--- config.mk ---
export PLATFORM = ihp-sg13g2
export DESIGN_NAME = s_share_compress
export DESIGN_NICKNAME = d
export VERILOG_FILES = /design/src/rtl/prince_ti_pkg.sv /design/src/rtl/s_bit_compress.sv /design/src/rtl/s_share_compress.sv
export SDC_FILE = /design/constraint.sdc
export NUM_CORES = 1
export LEC_CHECK = 0
export ABC_AREA = 1
export BUFFER_PORTS_ARGS = -buffer_cell sg13g2_buf_2
export CORE_MARGIN = 20
export CORE_UTILIZATION = 58
export DETAILED_ROUTE_END_ITERATION = 6
export PLACE_DENSITY = 0.85
export SLEW_MARGIN = 20
export SYNTH_ARGS = -nofsm -noshare
export SYNTH_HDL_FRONTEND = slang
export SYNTH_HIERARCHICAL = 1
export SYNTH_SLANG_ARGS = --single-unit
--- constraint.sdc ---
create_clock -name clk -period 2.14 [get_ports clk]
set_input_delay 0.107 -clock clk [delete_from_list [all_inputs] [get_ports clk]]
set_output_delay 0.107 -clock clk [all_outputs]
set_load 0.05 [all_outputs]
--- src/rtl/prince_ti_pkg.sv ---
// Shared types and sizes for the PRINCE threshold-implementation S-box datapath.
package prince_ti_pkg;

  localparam int SHARE_W = 4;
  localparam int TERM_W  = 8;
  localparam int N_TERMS = 4;

  typedef logic [TERM_W-1:0]  term_t;
  typedef logic [SHARE_W-1:0] share_t;

endpackage

--- src/rtl/s_bit_compress.sv ---
// One S-box output bit: folds the eight registered component terms back into two shares.
import prince_ti_pkg::*;

module s_bit_compress (
  input  term_t term,
  output logic  sh1,
  output logic  sh2
);

  // Low nibble carries share-1 terms, high nibble share-2 terms.
  assign sh1 = ^term[3:0];
  assign sh2 = ^term[7:4];

endmodule

--- src/rtl/s_share_compress.sv ---
// Two-stage TI S-box consumer: registered term barrier, then XOR compression into
// two registered 4-bit shares behind a valid/ready handshake.
import prince_ti_pkg::*;

module s_share_compress #(
  parameter int CNT_W = 16
) (
  input  logic             clk,
  input  logic             rst,
  input  logic             in_valid,
  output logic             in_ready,
  input  logic [7:0]       term1,
  input  logic [7:0]       term2,
  input  logic [7:0]       term3,
  input  logic [7:0]       term4,
  output logic             out_valid,
  input  logic             out_ready,
  output logic [3:0]       out_sh1,
  output logic [3:0]       out_sh2,
  output logic [CNT_W-1:0] acc_cnt
);

  term_t  t_in [N_TERMS];
  term_t  t_q  [N_TERMS];
  logic   v1;
  logic   s2_free;
  logic   in_xfer;
  share_t c_sh1;
  share_t c_sh2;

  assign t_in[0] = term1;
  assign t_in[1] = term2;
  assign t_in[2] = term3;
  assign t_in[3] = term4;

  assign s2_free  = !out_valid || out_ready;
  assign in_ready = !v1 || s2_free;
  assign in_xfer  = in_valid && in_ready;

  // Stage 1: the only source for the XOR trees, so no input glitch reaches them.
  always_ff @(posedge clk or posedge rst) begin
    if (rst) begin
      v1 <= 1'b0;
      for (int i = 0; i < N_TERMS; i++) t_q[i] <= '0;
    end else if (in_xfer) begin
      v1 <= 1'b1;
      for (int i = 0; i < N_TERMS; i++) t_q[i] <= t_in[i];
    end else if (v1 && s2_free) begin
      v1 <= 1'b0;
    end
  end

  for (genvar b = 0; b < N_TERMS; b++) begin : g_bit
    s_bit_compress u_bit (
      .term (t_q[b]),
      .sh1  (c_sh1[b]),
      .sh2  (c_sh2[b])
    );
  end

  always_ff @(posedge clk or posedge rst) begin
    if (rst) begin
      out_valid <= 1'b0;
      out_sh1   <= '0;
      out_sh2   <= '0;
    end else if (v1 && s2_free) begin
      out_valid <= 1'b1;
      out_sh1   <= c_sh1;
      out_sh2   <= c_sh2;
    end else if (out_ready) begin
      out_valid <= 1'b0;
    end
  end

  always_ff @(posedge clk or posedge rst) begin
    if (rst) begin
      acc_cnt <= '0;
    end else if (in_xfer) begin
      acc_cnt <= acc_cnt + {{(CNT_W-1){1'b0}}, 1'b1};
    end
  end

endmodule
After elaboration in Yosys (flattened, before gate mapping) --
Cells that the tools add are included.
Storage, ports and cells: output and inout bits 26, bits of input ports 36, logic and storage cells 30, flip-flop bits (word level) 58
Cells by class: reductions and logical operators 16, multiplexer cells 4, $add $sub $neg 1
Operators with widths (number):
- $reduce_xor A4 Y1 | 8
- $add A16 B1 Y16 const B | 1
- $mux W1 | 4
- $reduce_bool A2 Y1 | 2
- $logic_and A1 B1 Y1 | 2
- $logic_not A1 Y1 | 2
- $logic_or A1 B1 Y1 | 2

Logic depth before layout (Yosys ltp) --
word-level depth 5, mapped depth 9, gate-level depth less buffers 9

Hierarchy --
The synthesis kept the hierarchy.
By module, submodules not included:
- s_share_compress | instances 1, area an instance 4140.5 µm², cells an instance 160, seq. area each 2841.4 µm²
- s_bit_compress | instances 4, area an instance 159.7 µm², cells an instance 14, seq. area each 0.0 µm²

Least setup slack after synthesis --
Ideal clock, no wire load.
path type reg-to-reg, start point register out_valid, end point register t_q[10] in the netlist's numbering, data arrival time 1.519 ns, data required time 2.018 ns, setup time 0.122 ns, cell stages (with the launch flop) 6, path buffers 2, period minus slack after synthesis 1.641 ns, slack 0.499 ns, cells stage by stage dfrbpq_1 -> nand3_1 -> nand2_1 -> buf_2 -> buf_1 -> mux2_1
Between the ends: cells in the longest elaborated chain, start to end 4
RTL lines:
- from (decl) | RTL line s_share_compress.sv:16 | output logic out_valid,
- from (signal assigned) | RTL line s_share_compress.sv:63 | out_valid <= 1'b0;
- from (signal assigned) | RTL line s_share_compress.sv:67 | out_valid <= 1'b1;
- from (signal assigned) | RTL line s_share_compress.sv:71 | out_valid <= 1'b0;
- $logic_not A1 Y1 | RTL line s_share_compress.sv:36 | assign s2_free = !out_valid || out_ready;
- $logic_or A1 B1 Y1 | RTL line s_share_compress.sv:36
- $logic_or A1 B1 Y1 | RTL line s_share_compress.sv:37 | assign in_ready = !v1 || s2_free;
- named net in_ready | RTL line s_share_compress.sv:11 | output logic in_ready,
- $logic_and A1 B1 Y1 | RTL line s_share_compress.sv:38 | assign in_xfer = in_valid && in_ready;
- to (decl) | RTL line s_share_compress.sv:24 | term_t t_q [N_TERMS];
The timed path passes the listed nets, and every way through them passes these cells. A chain may end at the register's enable or synchronous reset.

Worst setup path in the final report --
start point input out_ready, end point register t_q[22] in the netlist's numbering
Between the ends: cells in the longest elaborated chain, start to end 3
RTL lines:
- from (decl) | RTL line s_share_compress.sv:17 | input logic out_ready,
- $logic_or A1 B1 Y1 | RTL line s_share_compress.sv:36
- $logic_or A1 B1 Y1 | RTL line s_share_compress.sv:37
- $logic_and A1 B1 Y1 | RTL line s_share_compress.sv:38
Every way passes these cells.

==> flow_summary.html <==
<table>
<tr><th>Metric</th><th>Value</th></tr>
<tr><th colspan="2">Synthesis</th></tr>
<tr><td>Parity-gate share of the synthesized area counting xor and xnor cells</td><td>between 10% and 20%</td></tr>
<tr><td>Main synth FF type</td><td>sg13g2_dfrbpq_1</td></tr>
<tr><td>Dominant combinational cell family by area after synthesis</td><td>multiplexers</td></tr>
<tr><td>Most common library cells after synthesis</td><td>sg13g2_dfrbpq_1 (58), sg13g2_mux2_1 (40), sg13g2_nand2_1 (36)</td></tr>
<tr><td>Mapped Nets</td><td>252</td></tr>
<tr><td>Most frequent cell after synthesis</td><td>sg13g2_dfrbpq_1</td></tr>
<tr><td>Cell taking the most area after synthesis</td><td>sg13g2_dfrbpq_1</td></tr>
<tr><td>Ranking of synthesized cells by area</td><td>sg13g2_dfrbpq_1 (59%), sg13g2_mux2_1 (15%), sg13g2_xor2_1 (7.0%)</td></tr>
<tr><td>Sequential-to-total area share from yosys stat</td><td>59.5%</td></tr>
<tr><td>Ys Warns</td><td>7</td></tr>
<tr><td>Number of flip-flops and latches in the synthesized netlist</td><td>58</td></tr>
<tr><td>Yosys cell types</td><td>17</td></tr>
<tr><td>Cells after Synth</td><td>216</td></tr>
<tr><td>Simple-Gate Fraction of Synth Area</td><td>approximately a tenth</td></tr>
<tr><td>Cell area after synthesis</td><td>0.00478 sq mm</td></tr>
<tr><td>Compound-gate portion of the synthesized area</td><td>less than 1%</td></tr>
<tr><td>Average cell area after synthesis</td><td>22.1 sq um</td></tr>
<tr><td>Multiplexer area fraction after synthesis</td><td>15.2%</td></tr>
<tr><td>Fraction of post-synthesis cell area in the top cell type by area</td><td>roughly three fifths</td></tr>
<tr><th colspan="2">Job</th></tr>
<tr><td>Max capacitance violation total</td><td>0</td></tr>
<tr><th colspan="2">Timing</th></tr>
<tr><td>Tcrit/Tclk final</td><td>about three quarters</td></tr>
<tr><td>Setup violation total in the final timing report</td><td>0</td></tr>
<tr><td>Number of pins with negative max-slew slack in the final report</td><td>0</td></tr>
<tr><td>Final count of hold timing violations</td><td>0</td></tr>
<tr><td>Slew margin rel.</td><td>88.0%</td></tr>
<tr><td>Total negative slack</td><td>0 ns</td></tr>
<tr><td>Actual slew at the worst max-slew pin</td><td>between 0.2 and 0.3 ns</td></tr>
<tr><td>Number of max-fanout violations in the final report</td><td>1</td></tr>
<tr><td>Setup repair after global routing missed its margin</td><td>no</td></tr>
<tr><td>Minimum clock period</td><td>1.57 ns</td></tr>
<tr><td>Achievable Freq</td><td>0.637 GHz</td></tr>
<tr><td>Post-route clock skew</td><td>0.00313 ns</td></tr>
<tr><th colspan="2">GRT</th></tr>
<tr><td>Number of global-route vias before repair</td><td>between 1500 and 2000</td></tr>
<tr><td>Pin count of the biggest net entering global routing</td><td>17</td></tr>
<tr><td>Total gr overflow</td><td>0</td></tr>
<tr><td>Wire length of the first global-routing pass</td><td>13200 um</td></tr>
<tr><td>Total global-route track usage</td><td>7.06%</td></tr>
<tr><td>Initial antenna violation count</td><td>0</td></tr>
<tr><th colspan="2">Setup path</th></tr>
<tr><td>Worst path required time</td><td>about 2.4 ns</td></tr>
<tr><td>Crit path arrival time</td><td>1.78 ns</td></tr>
<tr><td>CP Launch Type</td><td>primary input</td></tr>
<tr><td>Crit Path Class</td><td>in2reg</td></tr>
<tr><td>Top fanout value on the critical path</td><td>8</td></tr>
<tr><td>Kind of capture point of the worst setup path</td><td>flip-flop</td></tr>
<tr><th colspan="2">Floorplanning</th></tr>
<tr><td>Placeable Area</td><td>0.00785 sq mm</td></tr>
<tr><td>Number of placement rows</td><td>23</td></tr>
<tr><td>Count of boundary I/O pins</td><td>62</td></tr>
<tr><td>Die area</td><td>0.0171 sq mm</td></tr>
<tr><td>Number of tap cells inserted</td><td>0</td></tr>
<tr><td>DIE HEIGHT</td><td>131 um</td></tr>
<tr><td>Die width</td><td>131 um</td></tr>
<tr><td>Initial Utilization</td><td>60.9%</td></tr>
<tr><th colspan="2">Routing</th></tr>
<tr><td>Post-detailed-route wirelength per cell</td><td>24.4 um</td></tr>
<tr><td>Total Wirelength</td><td>8370 um</td></tr>
<tr><td>DRC errors left</td><td>0</td></tr>
<tr><td>Remaining antenna violation count after routing</td><td>0</td></tr>
<tr><td>Overall via count from detail_route</td><td>approximately 1800</td></tr>
<tr><td>Vias per std cell</td><td>approximately 5.3</td></tr>
<tr><td>Number of violations reported at the end of detailed-routing iteration 0</td><td>69</td></tr>
<tr><td>First-pass iteration count of the detailed router</td><td>4</td></tr>
<tr><th colspan="2">Power and ir drop</th></tr>
<tr><td>Power density relative to cell area</td><td>around 560 mW/mm^2</td></tr>
<tr><td>Reported leakage power</td><td>155 nW</td></tr>
<tr><td>IR Drop Worst-Case VDD</td><td>3950 uV</td></tr>
<tr><th colspan="2">Clock network</th></tr>
<tr><td>Clock buffer depth</td><td>2</td></tr>
<tr><td>Clock insertion delay at the later pin of the skew report</td><td>~0.33 ns</td></tr>
<tr><td>Post-cts repair resize count</td><td>0</td></tr>
<tr><td>TritonCTS buffer count</td><td>17</td></tr>
<tr><td>Cts-stage hold buffer count</td><td>32</td></tr>
<tr><td>Clock root buffer master</td><td>sg13g2_buf_4</td></tr>
<tr><td>Number of post-CTS setup repair buffers</td><td>0</td></tr>
<tr><td>Maximum level of the CTS H-tree</td><td>4</td></tr>
<tr><td>Clk slew on worst S/H paths</td><td>0.03 ns</td></tr>
<tr><td>Sinks on Clock Net</td><td>58</td></tr>
<tr><td>CTS tree</td><td>done</td></tr>
<tr><th colspan="2">Layout</th></tr>
<tr><td>Area growth from synthesis to layout</td><td>33.2%</td></tr>
<tr><td>Antenna fix cells</td><td>0</td></tr>
<tr><td>Final instance area</td><td>0.00637 sq mm</td></tr>
<tr><td>Total Nets Final</td><td>375</td></tr>
<tr><td>Share of post-route cells with drive strength above 1</td><td>24.2%</td></tr>
<tr><th colspan="2">Run status</th></tr>
<tr><td>Violations in the final reports</td><td>max-fanout violations</td></tr>
<tr><td>Outcome</td><td>finished, violations left</td></tr>
<tr><th colspan="2">Placed design</th></tr>
<tr><td>Routability Congestion</td><td>0.518</td></tr>
<tr><td>Instance area at placement</td><td>around 0.0054 sq mm</td></tr>
<tr><td>I/O Buffers</td><td>61</td></tr>
<tr><td>Half-perimeter wire length of the detailed placement result</td><td>5980 um</td></tr>
<tr><th colspan="2">Min path</th></tr>
<tr><td>Worst hold path type</td><td>in2async</td></tr>
</table>
==> stage by stage <==
step                total power [W]  util (%)  hold WS, ns  std cells  setup slack, ns
finish                      0.00359      81.2       0.0344        343            0.570
floorplan                   0.00246         -        0.238        216            0.499
global placement            0.00266      68.9        0.277        287            0.743
global route                0.00372      81.2       0.0262        343            0.477
CTS                         0.00361      80.9      0.00387        342            0.645
detailed placement          0.00268      68.9        0.278        287            0.643
==> routing by layer <==
layer / wire [um] / track usage, %
Metal2: 5040 / 19.6
Metal3: 3250 / 9.88
Metal4: 85 / 0
Metal5: 0 / 0
==> registers in the layout (all words and copies together), names as in the netlist <==
signal     flops
v1             1
out_sh1        4
out_sh2        4
t_q           32
acc_cnt       16
out_valid      1
==> power breakdown <==
part	total, W	internal [W]	switching, W
combinational	0.000792	0.000350	0.000443
clock	0.000881	0.000570	0.000311
sequential	0.00191	0.00177	0.000144
total	0.00359	0.00269	0.000898
==> cell type report <==
cell class	count	area [sq um]
clock buffers	17	392
clock inverters	6	32.7
fillers	266	1480
inverters	11	59.9
multi-input cells	142	1840
flip-flops and latches	58	2840
repair buffers	109	1200
==> layout by cell type, fill, tap and decap left out <==
| master | netlist | layout |
|---|---|---|
| sg13g2_nand2_1 | 36 | 36 |
| sg13g2_nand2_2 | 2 | 2 |
| sg13g2_a21oi_1 | 2 | 2 |
| sg13g2_nand4_1 | 1 | 1 |
| sg13g2_xor2_1 | 23 | 23 |
| sg13g2_nor2_2 | 1 | 1 |
| sg13g2_nor3_2 | 2 | 2 |
| sg13g2_buf_4 | 0 | 1 |
| sg13g2_buf_2 | 1 | 61 |
| sg13g2_nand3_1 | 5 | 5 |
| sg13g2_buf_8 | 0 | 16 |
| sg13g2_nor3_1 | 2 | 2 |
| sg13g2_xnor2_1 | 21 | 21 |
| sg13g2_inv_1 | 11 | 17 |
| sg13g2_mux2_1 | 40 | 40 |
| sg13g2_dfrbpq_1 | 58 | 58 |
| sg13g2_buf_1 | 4 | 15 |
| sg13g2_and3_1 | 1 | 1 |
| sg13g2_nor2_1 | 6 | 6 |
| sg13g2_dlygate4sd3_1 | 0 | 33 |
==> cell families (layout without fill, tap and decap cells) <==
| family | after synthesis | count (layout) |
|---|---|---|
| xor+xnor | 44 | 44 |
| mux | 40 | 40 |
| buf+inv | 16 | 143 |
| flops | 58 | 58 |
| simple gates | 56 | 56 |
| compound gates | 2 | 2 |
==> path summary, 6_finish.rpt <==
check / startpoint / end / slack [ns] / depth (start not counted)
min in group clk: in_valid / acc_cnt[7] / 0.13 / 4
max: out_ready / t_q[22] / 0.57 / 9
min reg2reg: acc_cnt[5] / acc_cnt[5] / 0.28 / 1
max in group asynchronous: rst / out_sh1[0] / 1.47 / 5
min: rst / acc_cnt[3] / 0.03 / 2
max reg2reg: out_valid / t_q[22] / 0.63 / 6
==> worst max-delay path, cell delays in order <==
cell and delay (ns):
sg13g2_dlygate4sd3_1 0.37, sg13g2_buf_2 0.08, sg13g2_inv_1 0.04, sg13g2_nand3_1 0.14, sg13g2_nand2_1 0.18, sg13g2_buf_1 0.16, sg13g2_buf_1 0.21, sg13g2_buf_1 0.26
sg13g2_mux2_1 0.22
No activity file was read; power rests on OpenSTA's default activity.
